## src/rtl/ulpi_reg_monitor_pkg.sv

```systemverilog
// ulpi_reg_monitor_pkg: scan FSM states and ULPI register addresses.
// Shared by ulpi_reg_monitor and led_rotator.
package ulpi_reg_monitor_pkg;

  typedef enum logic [2:0] {
    S_IDLE,
    S_WR_ISSUE,
    S_WR_WAIT,
    S_RD_ISSUE,
    S_RD_WAIT,
    S_DONE
  } state_t;

  localparam logic [7:0] VID_LO    = 8'h00;
  localparam logic [7:0] VID_HI    = 8'h01;
  localparam logic [7:0] PID_LO    = 8'h02;
  localparam logic [7:0] PID_HI    = 8'h03;
  localparam logic [7:0] FUNC_CTRL = 8'h04;

endpackage

```

## src/rtl/ulpi_reg_monitor_led_rotator.sv

```systemverilog
// led_rotator: free-running dwell counter that steps through the
// snapshot entries and muxes the selected byte onto the LEDs.
module led_rotator
  import ulpi_reg_monitor_pkg::*;
#(
  parameter int NUM_REGS = 4,
  parameter int DATA_W   = 8,
  parameter int DWELL_W  = 26,
  parameter int SEL_W    = 2
) (
  input  logic                       clk_i,
  input  logic                       rst_i,
  input  logic [NUM_REGS*DATA_W-1:0] snap_i,
  output logic [DATA_W-1:0]          led_o,
  output logic [SEL_W-1:0]           led_sel_o
);

  logic [DWELL_W-1:0] dwell_q;

  always_ff @(posedge clk_i) begin
    if (rst_i) begin
      dwell_q   <= '0;
      led_sel_o <= '0;
    end else begin
      dwell_q <= dwell_q + 1'b1;
      if (&dwell_q) begin
        if (led_sel_o == SEL_W'(NUM_REGS - 1))
          led_sel_o <= '0;
        else
          led_sel_o <= led_sel_o + 1'b1;
      end
    end
  end

  always_comb begin
    led_o = snap_i[DATA_W-1:0];
    for (int i = 0; i < NUM_REGS; i++)
      if (led_sel_o == SEL_W'(i))
        led_o = snap_i[i*DATA_W +: DATA_W];
  end

endmodule

```

## src/rtl/ulpi_reg_monitor.sv

```systemverilog
// ulpi_reg_monitor: scans a list of ULPI PHY registers into a snapshot.
// Define ULPI_REG_MONITOR_WRITE_EN for an initial PHY write after reset.
module ulpi_reg_monitor
  import ulpi_reg_monitor_pkg::*;
#(
  parameter int NUM_REGS = 4,
  parameter int ADDR_W   = 8,
  parameter int DATA_W   = 8,
  parameter logic [NUM_REGS*ADDR_W-1:0] REG_ADDRS =
    {FUNC_CTRL, PID_LO, VID_HI, VID_LO},
  parameter int TIMEOUT  = 255,
  parameter int DWELL_W  = 26,
  parameter logic [ADDR_W-1:0] INIT_WR_ADDR = FUNC_CTRL,
  parameter logic [DATA_W-1:0] INIT_WR_DATA = 8'h48,
  localparam int SEL_W = (NUM_REGS > 1) ? $clog2(NUM_REGS) : 1
) (
  input  logic                       clk_i,
  input  logic                       rst_i,
  input  logic                       start_i,
  input  logic                       auto_i,
  output logic [ADDR_W-1:0]          reg_addr_o,
  output logic                       reg_stb_o,
  output logic                       reg_we_o,
  output logic [DATA_W-1:0]          reg_data_o,
  input  logic [DATA_W-1:0]          reg_data_i,
  input  logic                       reg_ack_i,
  output logic                       busy_o,
  output logic                       done_o,
  output logic                       timeout_o,
  output logic [NUM_REGS*DATA_W-1:0] snap_o,
  output logic [DATA_W-1:0]          led_o,
  output logic [SEL_W-1:0]           led_sel_o
);

  localparam int TMO_W = $clog2(TIMEOUT + 1);

  state_t           state;
  logic [SEL_W-1:0] idx;
  logic [TMO_W-1:0] tcnt;
  logic             tmo_hit;

  assign tmo_hit = (tcnt == TMO_W'(TIMEOUT - 1));

`ifdef ULPI_REG_MONITOR_WRITE_EN
  logic first_q;
`else
  logic unused_wr;
  assign unused_wr  = ^{INIT_WR_ADDR, INIT_WR_DATA};
  assign reg_we_o   = 1'b0;
  assign reg_data_o = '0;
`endif

  always_ff @(posedge clk_i) begin
    if (rst_i) begin
      state      <= S_IDLE;
      idx        <= '0;
      tcnt       <= '0;
      reg_addr_o <= '0;
      reg_stb_o  <= 1'b0;
      busy_o     <= 1'b0;
      done_o     <= 1'b0;
      timeout_o  <= 1'b0;
      snap_o     <= '1;
`ifdef ULPI_REG_MONITOR_WRITE_EN
      reg_we_o   <= 1'b0;
      reg_data_o <= '0;
      first_q    <= 1'b1;
`endif
    end else begin
      done_o <= 1'b0;
      unique case (state)
        S_IDLE: begin
          if (start_i || auto_i) begin
            busy_o    <= 1'b1;
            timeout_o <= 1'b0;
            idx       <= '0;
`ifdef ULPI_REG_MONITOR_WRITE_EN
            state     <= first_q ? S_WR_ISSUE : S_RD_ISSUE;
            first_q   <= 1'b0;
`else
            state     <= S_RD_ISSUE;
`endif
          end
        end
`ifdef ULPI_REG_MONITOR_WRITE_EN
        S_WR_ISSUE: begin
          if (!reg_ack_i) begin
            reg_addr_o <= INIT_WR_ADDR;
            reg_data_o <= INIT_WR_DATA;
            reg_we_o   <= 1'b1;
            reg_stb_o  <= 1'b1;
            tcnt       <= '0;
            state      <= S_WR_WAIT;
          end
        end
        S_WR_WAIT: begin
          if (reg_ack_i || tmo_hit) begin
            if (!reg_ack_i)
              timeout_o <= 1'b1;
            reg_stb_o <= 1'b0;
            reg_we_o  <= 1'b0;
            idx       <= '0;
            state     <= S_RD_ISSUE;
          end else begin
            tcnt <= tcnt + 1'b1;
          end
        end
`endif
        S_RD_ISSUE: begin
          // a stale ack must clear before a new strobe goes out
          if (!reg_ack_i) begin
            reg_addr_o <= REG_ADDRS[idx*ADDR_W +: ADDR_W];
            reg_stb_o  <= 1'b1;
            tcnt       <= '0;
            state      <= S_RD_WAIT;
`ifdef ULPI_REG_MONITOR_WRITE_EN
            reg_we_o   <= 1'b0;
`endif
          end
        end
        S_RD_WAIT: begin
          if (reg_ack_i || tmo_hit) begin
            snap_o[idx*DATA_W +: DATA_W] <=
              reg_ack_i ? reg_data_i : {DATA_W{1'b1}};
            if (!reg_ack_i)
              timeout_o <= 1'b1;
            reg_stb_o <= 1'b0;
            if (idx == SEL_W'(NUM_REGS - 1)) begin
              done_o <= 1'b1;
              state  <= S_DONE;
            end else begin
              idx   <= idx + 1'b1;
              state <= S_RD_ISSUE;
            end
          end else begin
            tcnt <= tcnt + 1'b1;
          end
        end
        S_DONE: begin
          busy_o <= 1'b0;
          state  <= S_IDLE;
        end
        default: state <= S_IDLE;
      endcase
    end
  end

  led_rotator #(
    .NUM_REGS (NUM_REGS),
    .DATA_W   (DATA_W),
    .DWELL_W  (DWELL_W),
    .SEL_W    (SEL_W)
  ) u_led (
    .clk_i     (clk_i),
    .rst_i     (rst_i),
    .snap_i    (snap_o),
    .led_o     (led_o),
    .led_sel_o (led_sel_o)
  );

endmodule
```

## config.mk

```make
export PLATFORM = ihp-sg13g2
export DESIGN_NAME = ulpi_reg_monitor
export DESIGN_NICKNAME = d
export VERILOG_FILES = /design/src/rtl/ulpi_reg_monitor_pkg.sv /design/src/rtl/ulpi_reg_monitor_led_rotator.sv /design/src/rtl/ulpi_reg_monitor.sv
export SDC_FILE = /design/constraint.sdc
export NUM_CORES = 1
export LEC_CHECK = 0
export BUFFER_PORTS_ARGS = -buffer_cell sg13g2_buf_2
export CAP_MARGIN = 20
export CORE_MARGIN = 20
export CORE_UTILIZATION = 45
export CTS_CLUSTER_DIAMETER = 50
export DETAILED_ROUTE_END_ITERATION = 8
export PLACE_DENSITY = 0.74
export SETUP_SLACK_MARGIN = 0.3
export SYNTH_ARGS = -nofsm -noshare
export SYNTH_HDL_FRONTEND = slang
export SYNTH_SLANG_ARGS = --single-unit
```

## constraint.sdc

```tcl
create_clock -name clk_i -period 2.6 [get_ports clk_i]
set_input_delay 0.26 -clock clk_i [delete_from_list [all_inputs] [get_ports clk_i]]
set_output_delay 0.26 -clock clk_i [all_outputs]
set_load 0.005 [all_outputs]
```

== Word-level counts from Yosys, hierarchy flattened ==
Cells that the tools add are included.

* Flip-flop bits (word level): 85
* Latch bits: 0
* RAM bits: 0
* ROM bits: 0
* Input port bits: 13
* Output and inout port bits: 63
* Logic and storage cells: 79
* Memories: 0

* $add $sub $neg: 5
* Multipliers: 0
* Div/mod/pow operators: 0
* $lt $le $gt $ge: 0
* Equal/unequal tests: 14
* Shift operators: 3
* Muxes and demuxes: 27
* Bitwise operators: 3
* Reduce and logical (&&, ||, !) cells: 16

{| class="wikitable"
|+ Operator list
! cell !! count
|-
| two-way mux 8 bit || 6
|-
| negator 5 -> 34 bit || 1
|-
| variable shift 8 x 34 -> 32 bit, first input constant || 1
|-
| indexed part select 8 x 34 -> 32 bit || 1
|-
| bitwise mux 32 bit || 1
|-
| indexed part select 32 x 6 -> 8 bit, first input constant || 1
|-
| adder 26 x 1 -> 26 bit, second input constant || 1
|-
| AND reduction 26 bit || 1
|-
| one-hot mux 8 bit (2 select lines) || 1
|-
| two-way mux 3 bit || 4
|-
| != test 2 bit, second input constant || 6
|-
| one-hot mux 3 bit (3 select lines) || 1
|-
| AND reduction 3 bit || 3
|-
| adder 8 x 1 -> 8 bit, second input constant || 1
|-
| == test 8 bit, second input constant || 1
|-
| two-way mux 2 bit || 4
|-
| AND reduction 4 bit || 2
|-
| == test 2 bit, second input constant || 3
|-
| == test 3 bit, second input constant || 2
|-
| two-way mux 1 bit || 6
|-
| one-hot mux 1 bit (2 select lines) || 3
|-
| AND reduction 2 bit || 3
|-
| nonzero test 2 bit || 3
|-
| adder 2 x 1 -> 2 bit, second input constant || 2
|-
| 7 further kinds || 10
|}

== Depth between registers and ports, before layout ==
Gate-level depths: netlist (run 1).

* Depth after elaboration: 4
* Mapped depth: 6
* Depth with buffers taken out: 5

== Modules after synthesis ==
Synthesis (run 1) repeated with hierarchy kept, for this count alone.

* Cells, all modules: 461
* Area, all modules: 7734.3 sq um

{| class="wikitable"
|+ By module, submodules not included
! module !! times used !! cells each !! area each (sq um) !! sequential area each (sq um)
|-
| ulpi_reg_monitor || 1 || 296 || 4686.1 || 2547.4
|-
| led_rotator || 1 || 165 || 3048.2 || 1371.7
|}

== Worst setup path before layout (run 1) ==
No wires, ideal clock.

* Kind: register -> register
* Start: register u_led.dwell_q[0]
* End: register u_led.led_sel_o[1]
* Library setup time: 122 ps
* Data arrival time: 1060 ps
* Data required time: 2478 ps
* Slack: 1418 ps
* Stages on the path, launching flop included: 7
* Path buffers: 1
* Period minus slack after synthesis: 1182 ps
* Cell sequence: dfrbpq_1 nand4_1 nor3_2 buf_2 nand4_1 xor2_1 nor2_1

* Cells in the longest elaborated chain, start to end: 1

{| class="wikitable"
|+ RTL lines
! what !! line !! RTL
|-
| from (decl) || ulpi_reg_monitor_led_rotator.sv:18 || <nowiki>logic [DWELL_W-1:0] dwell_q;</nowiki>
|-
| from (signal assigned) || ulpi_reg_monitor_led_rotator.sv:25 || <nowiki>dwell_q <= dwell_q + 1'b1;</nowiki>
|-
| AND reduction 26 bit || ulpi_reg_monitor_led_rotator.sv:26 || <nowiki>if (&dwell_q) begin</nowiki>
|-
| to (signal assigned) || ulpi_reg_monitor_led_rotator.sv:30 || <nowiki>led_sel_o <= led_sel_o + 1'b1;</nowiki>
|-
| to (decl) || ulpi_reg_monitor_led_rotator.sv:15 || <nowiki>output logic [SEL_W-1:0] led_sel_o</nowiki>
|}

Every way passes these cells.
A chain may end at the register's enable or synchronous reset.

== Worst setup path in the final report (run 1) ==
* Start: register u_led.led_sel_o[0]
* End: output port led_o[6]

* Cells in the longest elaborated chain, start to end: 4
* Elaborated cells between the ends (all ways): 6
* Those cells by class: eq/ne: 3; mux: 3

{| class="wikitable"
|+ RTL lines
! what !! line !! RTL
|-
| == test 2 x 1 -> 1 bit || ulpi_reg_monitor_led_rotator.sv:38 || <nowiki>if (led_sel_o == SEL_W'(i))</nowiki>
|-
| two-way mux 8 bit (2 in a row) || ulpi_reg_monitor_led_rotator.sv:38 ||
|-
| two-way mux 8 bit * || ulpi_reg_monitor_led_rotator.sv:38 ||
|-
| to (decl) || ulpi_reg_monitor.sv:31 || <nowiki>output logic [DATA_W-1:0] led_o,</nowiki>
|}

Every way passes the cells marked *; elsewhere a longest branch is shown, timed or not.

==> results of run 1 <==
-- path summary, 6_finish.rpt --
path                              endpoint  cells past startpoint
worst min register to register   timeout_o                      2
worst max-delay path              led_o[6]                      3
worst max register to register  snap_o[21]                      5
worst min-delay path            snap_o[27]                      3
-- layer usage --
| metal | global-route usage | vias up | part of all wire |
|---|---|---|---|
| Metal1 | - | 1714 | - |
| Metal5 | 0 | - | 0 |
| Metal4 | 0 | 0 | 0.020 |
| Metal2 | 0.1787 | 1444 | 0.55 |
| Metal3 | 0.09876 | 52 | 0.43 |
-- cell usage in the layout (no fill, tap or decap), drive strengths merged, types with 2 or more instances in the layout --
master	n
a21oi	25
a22oi	9
and2	5
and3	4
and4	6
buf	98
dfrbpq	80
inv	16
mux4	8
nand2	46
nand2b	25
nand3	13
nand3b	2
nand4	14
nor2	45
nor2b	5
nor3	9
nor4	3
o21ai	34
or2	2
or3	3
or4	3
tiehi	80
tielo	14
xnor2	9
xor2	16
-- logic make-up (layout without fill, tap and decap cells) --
family / Yosys count / in the layout
XOR/XNOR: 25 / 25
AND/OR/NAND/NOR: 185 / 185
buffers and inverters: 47 / 114
AO/OA/AOI/OAI: 69 / 69
multiplexers: 8 / 8
other: 2 / 94
flip-flops: 80 / 80
-- final cells by class --
| cell class | instances | area, um2 | area share |
|---|---|---|---|
| clock buffer | 17 | 391.9 | 0.04469 |
| inverter | 16 | 87.09 | 0.009932 |
| multi-input combinational | 287 | 2990 | 0.3410 |
| sequential | 80 | 3919 | 0.4469 |
| tie | 94 | 682.2 | 0.07780 |
| timing repair buffer | 81 | 698.5 | 0.07966 |
-- flip-flops by register name, indices dropped and copies added (netlist names), 2 cells and up --
register,cells
snap_o,32
u_led.dwell_q,26
idx,2
reg_addr_o,3
u_led.led_sel_o,2
state,3
tcnt,8
-- metrics by stage --
step / utilization / instance area [um2] / power, W / instances / worst slack [ps]
3_3_place_gp: 0.5486 / 8377 / 0.001715 / 558 / 1137
3_5_place_dp: 0.5486 / 8377 / 0.001718 / 558 / 1090
5_1_grt: 0.5743 / 8769 / 0.002555 / 575 / 928.0
6_report: 0.5743 / 8769 / 0.002481 / 575 / 1010
4_1_cts: 0.5743 / 8769 / 0.002493 / 575 / 988.1
2_1_floorplan: - / 7907 / 0.001694 / 508 / 1418
-- worst max-delay path: cells and delay by family (launching register included) --
family	cells	cell delay [ps]
buffers and inverters	2	420
muxes	1	320
DFF	1	250
-- power by group through the flow --
stage | Combinational, W | Clock [W] | Sequential (W)
final | 0.0000898 | 0.000775 | 0.00162
after global routing | 0.000104 | 0.000835 | 0.00162
after CTS | 0.0000863 | 0.000791 | 0.00162
after detailed placement | 0.0000861 | 0 | 0.00163
after global placement | 0.0000847 | 0 | 0.00163
after floorplan | 0.0000651 | 0 | 0.00163
==> metrics.cfg, run 1 <==
[timing]
drv_fanout = 1
rsz0062_at_grt = false
fin_crit_sh = 0.6116
hold_violations = 0
slew_viol_final = 0
clock.fmax_mhz = 628.9
slew_headroom = 0.7985
tightest_slew_ps = 505.2
finalCriticalPeriod_ps = 1590
skew_ps = 4.376
setup_tns_ps = 0
timing.hold.ws_ps = 172.4
setup_viol = 0

[synthesis]
synth_compound_area_frac = 0.09018
syn_area_mm2 = 0.007239
synthDistinctLibCells = 31
synth_common_cells = 80 x dfrbpq_1, 46 x nand2_1, 45 x nor2_1, 34 x o21ai_1, 29 x buf_1
synth_comb_area_leader = simple AND/OR/NAND/NOR gates
synthSimpleGateAreaFrac = 0.2306
synthTopCellsByArea = dfrbpq_1 54%, nand2_1 4.6%, nor2_1 4.5%, o21ai_1 4.3%, mux4_1 4.2%
syn_area_per_cell_um2 = 17.40
ys_ff_latch = 80
ys_seq_area_frac = 0.5414
syn-instance-count = 416
ys_warn_count = 1
yosysTopAreaCellShare = 0.5414
synth_area_leader_cell = dfrbpq_1
yosysMostFrequentCell = dfrbpq_1
synth_mux_area_frac = 0.04211
synth_xor_xnor_area_share = 0.05013
synth_ff_type = dfrbpq_1

[global_route]
grt_pass1_wl_mm = 21.55
grt_pass1_vias = 3269
grt_usage = 0.06704
grt_overflow = 0
antenna_found_initial = 0
grt_max_degree = 17

[clock_network]
hold_buffers = 0
ctsHtreeMaxLevel = 4
postCtsSetupBuffers = 0
tritoncts = done
root_buffer = buf_4
clock-sinks = 80
cts_buffer_depth = 2
clk_latency_ps = 330
cts_made_buffers = 17
cts_resized = 0
cts.clk_slew.worst_paths_ps = 30

[routing]
ant_nets = 0
first_pass_iters = 4
routedWlPerCell_um = 23.35
drcViolationCount = 0
wl_metal3_mm = 5.809
vias = 3210
drt_iter0_drc = 207
viasPerCell = 5.583
drt-total-wl_mm = 13.43
wl_metal2_mm = 7.346
wl_metal4_um = 271

[cells_and_area]
nFillCells = 821
layout-drive-gt1-share = 0.1461
antennaDiodeCount = 0
areaGrowthSynthToFinish_pct = 21.13
layout.nets = 590

[worst_setup_path]
cpPeakStageDelay_ps = 330
critPathArrivalTime_ps = 1330
rr_startpoint = tcnt[4]
ff2ff_setup_slack_ps = 1060
critical_path.startpoint_type = flip-flop
endpoint_kind = primary output
cp.required_ps = 2340
crit_type = flip-flop to primary output
slowest_stage = buf_1
startpoint = u_led.led_sel_o[0]
cp_max_fo = 7
cp_cell_sequence = buf_1, mux4_1, buf_2

[die]
rows = 32
pin_count = 76
core_area_mm2 = 0.01527
die_y_um = 166.8
initial_utilization = 0.4741
die-area_mm2 = 0.02783
die_w_um = 166.8
taps = 0

[status]
failed_checks = fanout limit
status = finished with violations

[power]
power_switching_w = 0.0003808
ir_drop_uv = 4808
clock_power_share = 0.312
comb_power_share = 0.036
internal_power_w = 0.002100
powerDensity_mw_per_mm2 = 282.9
leakage_nw = 445.1
power.share.sequential = 0.651
p_sw_frac = 0.1535

[worst_hold_path]
min_path_type = input port to flip-flop
hp-start = reg_data_i[3]

[placed_design]
hpwl_mm = 10.53
routabilityCongestion = 0.5981
io_buffer_count = 61

[flow_run]
drv_cap = 0

Note: power is estimated with default switching activity, not from simulation.
==> inputs of run 2 (changes only) <==
==> constraint.sdc (replaced) <==
create_clock -name clk_i -period 1.6 [get_ports clk_i]
set_input_delay 0.16 -clock clk_i [delete_from_list [all_inputs] [get_ports clk_i]]
set_output_delay 0.16 -clock clk_i [all_outputs]
set_load 0.005 [all_outputs]
==> run 2 against run 1 <==
  * The run still ends with fanout limit unresolved
  * Die area is the same
  * Global-route usage is 0.11 points lower
  * First-iteration DRC count decreased by 9.2%
  * Register-to-register slack lost 680 ps
  * Largest power group unchanged
==> metrics.cfg, run 2 (synthesis results as in run 1) <==
[worst_setup_path]
crit_type = flip-flop to primary output  ; unchanged
slowest_stage = dfrbpq_1  ; was buf_1
endpoint_kind = primary output  ; unchanged
cp.required_ps = 1440  ; was 2340 ps
rr_startpoint = u_led.dwell_q[0]  ; was tcnt[4]
critPathArrivalTime_ps = 1070  ; was 1330 ps
rr_endpoint = u_led.dwell_q[25]  ; was snap_o[21]
path_depth = 3  ; unchanged
startpoint = u_led.led_sel_o[0]  ; unchanged
cp_num_buf_inv = 2  ; unchanged
cpPeakStageDelay_ps = 270  ; was 330 ps
cp_top_family = flip-flops  ; was buffers and inverters
cp_cell_sequence = buf_8, mux4_1, buf_2  ; was buf_1, mux4_1, buf_2
cp_max_fo = 7  ; unchanged
ff2ff_path_depth = 8  ; was 5
critical_path.startpoint_type = flip-flop  ; unchanged
ff2ff_setup_slack_ps = 380  ; was 1060 ps
endpoint = led_o[0]  ; was led_o[6]

[routing]
drt_iter0_drc = 188  ; was 207
highest_layer = Metal5  ; was Metal4
wl_metal3_mm = 5.828  ; was 5.809 mm
wl_metal4_um = 346  ; was 271 um
viasPerCell = 5.484  ; was 5.583
first_pass_iters = 4  ; unchanged
ant_nets = 0  ; unchanged
wl_metal2_mm = 7.198  ; was 7.346 mm
drcViolationCount = 0  ; unchanged
drt-total-wl_mm = 13.38  ; was 13.43 mm
vias = 3252  ; was 3210
routedWlPerCell_um = 22.57  ; was 23.35 um

[timing]
rsz0062_at_grt = false  ; unchanged
tightest_slew_ps = 436.0  ; was 505.2 ps
hold_violations = 0  ; unchanged
slew_viol_final = 0  ; unchanged
finalWorstSetupSlack_ps = 367.6  ; was 1010 ps
finalCriticalPeriod_ps = 1232
fin_crit_sh = 0.7702
slew_headroom = 0.8261  ; was 0.7985
clock.fmax_mhz = 811.4
drv_fanout = 1  ; unchanged
skew_ps = 4.204  ; was 4.376 ps
timing.hold.ws_ps = 74.29  ; was 172.4 ps
setup_tns_ps = 0  ; unchanged
setup_viol = 0  ; unchanged

[clock_network]
root_buffer = buf_4  ; unchanged
clock-sinks = 80  ; unchanged
tritoncts = done  ; unchanged
cts_made_buffers = 17  ; unchanged
clk_latency_ps = 330  ; about the same
cts_buffer_depth = 2  ; unchanged
ctsHtreeMaxLevel = 4  ; unchanged
cts.clk_slew.worst_paths_ps = 30  ; about the same

[cells_and_area]
layout-drive-gt1-share = 0.1585  ; was 0.1461
antennaDiodeCount = 0  ; unchanged
layout_common_cells = 80 x tiehi, 78 x dfrbpq_1, 64 x buf_2, 46 x nand2_1, 45 x nor2_1  ; was 80 x dfrbpq_1, 80 x tiehi, 61 x buf_2, 46 x nand2_1, 45 x nor2_1
largest_register_ffs = 32  ; unchanged
areaGrowthSynthToFinish_pct = 23.93  ; was 21.13%
final_core_util = 0.5876  ; was 0.5743
regMostFlops = snap_o  ; unchanged
final_cell_area_mm2 = 0.008972  ; was 0.008769 mm2
layout.nets = 608  ; was 590
final_common_cell = tiehi
reg_top3 = snap_o (32), u_led.dwell_q (26), tcnt (8)  ; unchanged

[status]
status = finished with violations  ; unchanged
failed_checks = fanout limit  ; unchanged

[placed_design]
routabilityCongestion = 0.5990  ; was 0.5981
placed_area_mm2 = 0.008424  ; was 0.008377 mm2
io_buffer_count = 61  ; unchanged
pre_cts_ws_ps = 259.7  ; was 1090 ps
hpwl_mm = 10.25  ; was 10.53 mm

[global_route]
grt_pass1_wl_mm = 21.38  ; was 21.55 mm
grt_max_degree = 17  ; unchanged
grt_overflow = 0  ; unchanged
grt_usage = 0.06598  ; was 0.06704
antenna_found_initial = 0  ; unchanged
grt_pass1_vias = 3301  ; was 3269

[die]
initial_utilization = 0.4741  ; unchanged
rows = 32  ; unchanged
die_w_um = 166.8  ; unchanged
pin_count = 76  ; unchanged
die_y_um = 166.8  ; unchanged
core_area_mm2 = 0.01527  ; unchanged
taps = 0  ; unchanged
die-area_mm2 = 0.02783  ; unchanged

[power]
leakage_nw = 437.4  ; was 445.1 nW
ir_drop_uv = 13280  ; was 4808 uV
powerDensity_mw_per_mm2 = 448.2  ; was 282.9 mW/mm2

[worst_hold_path]
min_path_type = input port to flip-flop  ; unchanged

[flow_run]
drv_cap = 0  ; unchanged

==> run 2: worst register-to-register path, stage by stage, from the launching register on <==
cell      delay [ps]
dfrbpq_2         210
nand4_1          140
buf_1            110
nor3_2           100
buf_2            130
nand3_1           90
buf_4            110
or3_1            140
a21oi_1           70
==> run 2: what timing repair did <==
| item | CTS | global route |
|---|---|---|
| setup buffers | 4 | 7 |
| hold endpoints to repair | 1 | 0 |
| setup endpoints to repair | 40 | 21 |
| hold buffers | 1 | 0 |
| gates resized for setup | 2 | 3 |
| pin swaps | 2 | 6 |
==> run 2: worst min-delay path by stage <==
| stage | from | to | slack [ps] | cells past startpoint |
|---|---|---|---|---|
| final | auto_i | state[0] | 70 | 3 |
| after CTS | auto_i | state[0] | 60 | 3 |
| after floorplan | timeout_o | timeout_o | 270 | 2 |
| after global placement | timeout_o | timeout_o | 280 | 2 |
| after global routing | reg_data_i[3] | snap_o[27] | 60 | 3 |
| after detailed placement | timeout_o | timeout_o | 290 | 2 |
==> run 2: report_power, final <==
group	switching, W	total (W)	internal (W)
registers	0.0000131	0.00263	0.00261
clock network	0.000492	0.00124	0.000752
logic	0.0000997	0.000150	0.0000507
==> run 2: through the flow <==
| step | total power (W) | std cells |
|---|---|---|
| after floorplan | 0.002753 | 508 |
| after global placement | 0.002792 | 564 |
| after detailed placement | 0.002794 | 564 |
| after CTS | 0.004045 | 586 |
| after global routing | 0.004148 | 593 |
| final | 0.004022 | 593 |
==> run 2: layout make-up <==
class | count | area, um2
fillers | 803 | 6298
flip-flops and latches | 80 | 3923
multi-input cells | 287 | 2990
repair buffers | 99 | 898.1
tie cells | 94 | 682.2
clock buffers | 17 | 391.9
inverters | 16 | 87.09
==> run 2: routing by layer <==
| layer | vias up | track usage |
|---|---|---|
| Metal1 | 1746 | - |
| Metal2 | 1433 | 0.1720 |
| Metal3 | 71 | 0.1001 |
| Metal4 | 2 | 0 |
| Metal5 | - | 0 |
==> inputs of run 3 (changes only) <==
--- a/config.mk
+++ b/config.mk
@@ -11,7 +11,7 @@
 export CORE_UTILIZATION = 45
 export CTS_CLUSTER_DIAMETER = 50
 export DETAILED_ROUTE_END_ITERATION = 8
-export PLACE_DENSITY = 0.74
+export PLACE_DENSITY = 0.76
 export SETUP_SLACK_MARGIN = 0.3
 export SYNTH_ARGS = -nofsm -noshare
 export SYNTH_HDL_FRONTEND = slang
==> constraint.sdc (replaced) <==
create_clock -name clk_i -period 1.09 [get_ports clk_i]
set_input_delay 0.109 -clock clk_i [delete_from_list [all_inputs] [get_ports clk_i]]
set_output_delay 0.109 -clock clk_i [all_outputs]
set_load 0.005 [all_outputs]
==> run 3 against run 2 <==
  * The run ends with fanout limit, setup timing unresolved
  * Power rose by 56%
  * Routed wire length rose by 18%
  * Sequential share of layout area fell by 4.8 points
  * Worst setup slack got worse by 450 ps
  * Die area did not move
  * Design area rose by 13%
  * Critical path type is now flip-flop to flip-flop
  * Largest cell class unchanged
  * Highest routed layer is now Metal4
==> metrics.cfg, run 3 (synthesis results as in run 1) <==
[placed_design]
io_buffer_count = 61  ; unchanged
routabilityCongestion = 0.5893  ; was 0.5990
hpwl_mm = 11.08  ; was 10.25 mm
pre_cts_ws_ps = -64.15  ; was 259.7 ps

[clock_network]
ctsHtreeMaxLevel = 4  ; unchanged
cts_made_buffers = 17  ; unchanged
cts_buffer_depth = 2  ; unchanged
root_buffer = buf_4  ; unchanged
clock-sinks = 80  ; unchanged
cts.clk_slew.worst_paths_ps = 30  ; about the same
tritoncts = done  ; unchanged
clk_latency_ps = 330  ; about the same

[die]
pin_count = 76  ; unchanged
die-area_mm2 = 0.02783  ; unchanged
core_area_mm2 = 0.01527  ; unchanged
taps = 0  ; unchanged
die_y_um = 166.8  ; unchanged
die_w_um = 166.8  ; unchanged
rows = 32  ; unchanged
initial_utilization = 0.4741  ; unchanged

[timing]
skew_ps = 7.362  ; was 4.204 ps
slew_headroom = 0.9176  ; was 0.8261
drv_fanout = 1  ; unchanged
setup_tns_ps = -433.9  ; was 0 ps
hold_violations = 0  ; unchanged
tightest_slew_ps = 206.5  ; was 436.0 ps
fin_crit_sh = 1.077
rsz0062_at_grt = true  ; was false
finalWorstSetupSlack_ps = -83.82  ; was 367.6 ps
setup_viol = 10  ; was 0
clock.fmax_mhz = 851.9
finalCriticalPeriod_ps = 1174
slew_viol_final = 0  ; unchanged

[power]
p_sw_frac = 0.1636  ; was 0.1503
ir_drop_uv = 16650  ; was 13280 uV
leakage_nw = 393.0  ; was 437.4 nW
power.share.sequential = 0.616  ; was 0.653
total_power_w = 0.006259  ; was 0.004022 W
power_switching_w = 0.001024  ; was 0.0006046 W
comb_power_share = 0.053  ; was 0.037
internal_power_w = 0.005235  ; was 0.003417 W
powerDensity_mw_per_mm2 = 616.4  ; was 448.2 mW/mm2
clock_power_share = 0.331  ; was 0.309

[worst_setup_path]
ff2ff_setup_slack_ps = -80  ; was 380 ps
ff2ff_path_depth = 7  ; was 8
critical_path.startpoint_type = flip-flop  ; unchanged
cp_max_fo = 4  ; was 7
crit_type = flip-flop to flip-flop  ; was flip-flop to primary output
rr_startpoint = u_led.dwell_q[3]  ; was u_led.dwell_q[0]
endpoint_kind = flip-flop  ; was primary output
rr_endpoint = u_led.dwell_q[16]  ; was u_led.dwell_q[25]
cp.required_ps = 1300  ; was 1440 ps
critPathArrivalTime_ps = 1390  ; was 1070 ps

[worst_hold_path]
min_to = snap_o[25]  ; was state[0]
hp-start = reg_data_i[1]  ; was auto_i
min_path_cells = 3  ; unchanged
min_path_type = input port to flip-flop  ; unchanged

[routing]
routedWlPerCell_um = 22.99  ; was 22.57 um
first_pass_iters = 4  ; unchanged
ant_nets = 0  ; unchanged
drt-total-wl_mm = 15.79  ; was 13.38 mm
wl_metal3_mm = 6.535  ; was 5.828 mm
viasPerCell = 5.461  ; was 5.484
drt_iter0_drc = 220  ; was 188
vias = 3752  ; was 3252
wl_metal2_mm = 8.594  ; was 7.198 mm
drcViolationCount = 0  ; unchanged
wl_metal4_um = 664  ; was 346 um

[global_route]
grt_pass1_wl_mm = 23.46  ; was 21.38 mm
grt_max_degree = 17  ; unchanged
grt_pass1_vias = 3666  ; was 3301
use_metal4 = 0.001612  ; was 0
grt_overflow = 0  ; unchanged
globalRoutemetal2Util = 0.1867  ; was 0.1720
gr-usage-metal3 = 0.1105  ; was 0.1001
antenna_found_initial = 0  ; unchanged
busiest_layer = Metal2  ; unchanged
grt_usage = 0.07249  ; was 0.06598

[cells_and_area]
register_area_mm2 = 0.003954  ; was 0.003923 mm2
multi_input_comb_area_mm2 = 0.003172  ; was 0.002990 mm2
nFillCells = 702  ; was 803
layout-drive-gt1-share = 0.2678  ; was 0.1585
antennaDiodeCount = 0  ; unchanged
reg_top3 = snap_o (32), u_led.dwell_q (26), tcnt (8)  ; unchanged
layout.nets = 687  ; was 608
final_core_util = 0.6650  ; was 0.5876
largest_register_ffs = 32  ; unchanged
areaGrowthSynthToFinish_pct = 40.28  ; was 23.93%
final_common_cell = buf_1  ; was tiehi
regMostFlops = snap_o  ; unchanged
layout_common_cells = 93 x buf_1, 80 x tiehi, 80 x buf_2, 61 x dfrbpq_1, 39 x nor2_1  ; was 80 x tiehi, 78 x dfrbpq_1, 64 x buf_2, 46 x nand2_1, 45 x nor2_1

[status]
failed_checks = fanout limit, setup timing  ; was fanout limit
status = finished with violations  ; unchanged

[flow_run]
drv_cap = 0  ; unchanged

-- run 3: cell type report --
| cell class | instances | area share |
|---|---|---|
| Inverter | 16 | 0.009112 |
| Multi-Input combinational cell | 287 | 0.3123 |
| Tie cell | 94 | 0.06718 |
| Clock buffer | 32 | 0.04931 |
| Timing Repair Buffer | 178 | 0.1728 |
| Sequential cell | 80 | 0.3893 |
-- run 3: repair_timing --
action                                  CTS  global route
setup buffers                            26            24
pin swaps                                41            33
endpoints found under the setup margin   85            93
hold buffers                              1             0
gates resized for setup                  40            42
hold endpoints to repair                  1             0
-- run 3: worst max path at each step --
stage / from / to / slack [ps] / depth (start not counted)
final: u_led.dwell_q[3] / u_led.dwell_q[16] / -80 / 7
after global routing: u_led.dwell_q[6] / u_led.dwell_q[16] / -180 / 8
after CTS: u_led.dwell_q[1] / u_led.dwell_q[17] / -30 / 6
after detailed placement: u_led.dwell_q[3] / u_led.led_sel_o[1] / -60 / 6
after global placement: u_led.dwell_q[13] / u_led.dwell_q[21] / -4 / 7
after floorplan: u_led.dwell_q[0] / u_led.led_sel_o[1] / -40 / 6
-- run 3: through the flow --
stage | instances | cell area [um2] | hold WS [ps]
after CTS | 663 | 9798 | 13.20
after detailed placement | 604 | 8872 | 284.7
after global placement | 604 | 8872 | 282.8
after floorplan | 508 | 7994 | 246.5
final | 687 | 10160 | 28.17
after global routing | 687 | 10160 | 19.17
-- run 3: worst max-delay path, cell delays in order (launching register included) --
cell	delay, ps
dfrbpq_1	190
nand4_1	190
buf_2	150
nor4_2	150
buf_2	130
nand3_1	90
xor2_1	110
nor2_1	50
-- run 3: power by group through the flow --
| stage | Combinational, W | Sequential [W] | Clock [W] |
|---|---|---|---|
| floorplan | 0.000172 | 0.00389 | 0 |
| global placement | 0.000222 | 0.00389 | 0 |
| detailed placement | 0.000229 | 0.00390 | 0 |
| CTS | 0.000278 | 0.00385 | 0.00210 |
| global route | 0.000363 | 0.00386 | 0.00221 |
| finish | 0.000329 | 0.00386 | 0.00207 |
-- run 3: routing by layer --
metal,vias to the layer above,share of wire
Metal1,1925,-
Metal2,1708,0.54
Metal3,119,0.41
Metal4,0,0.042
Metal5,-,0
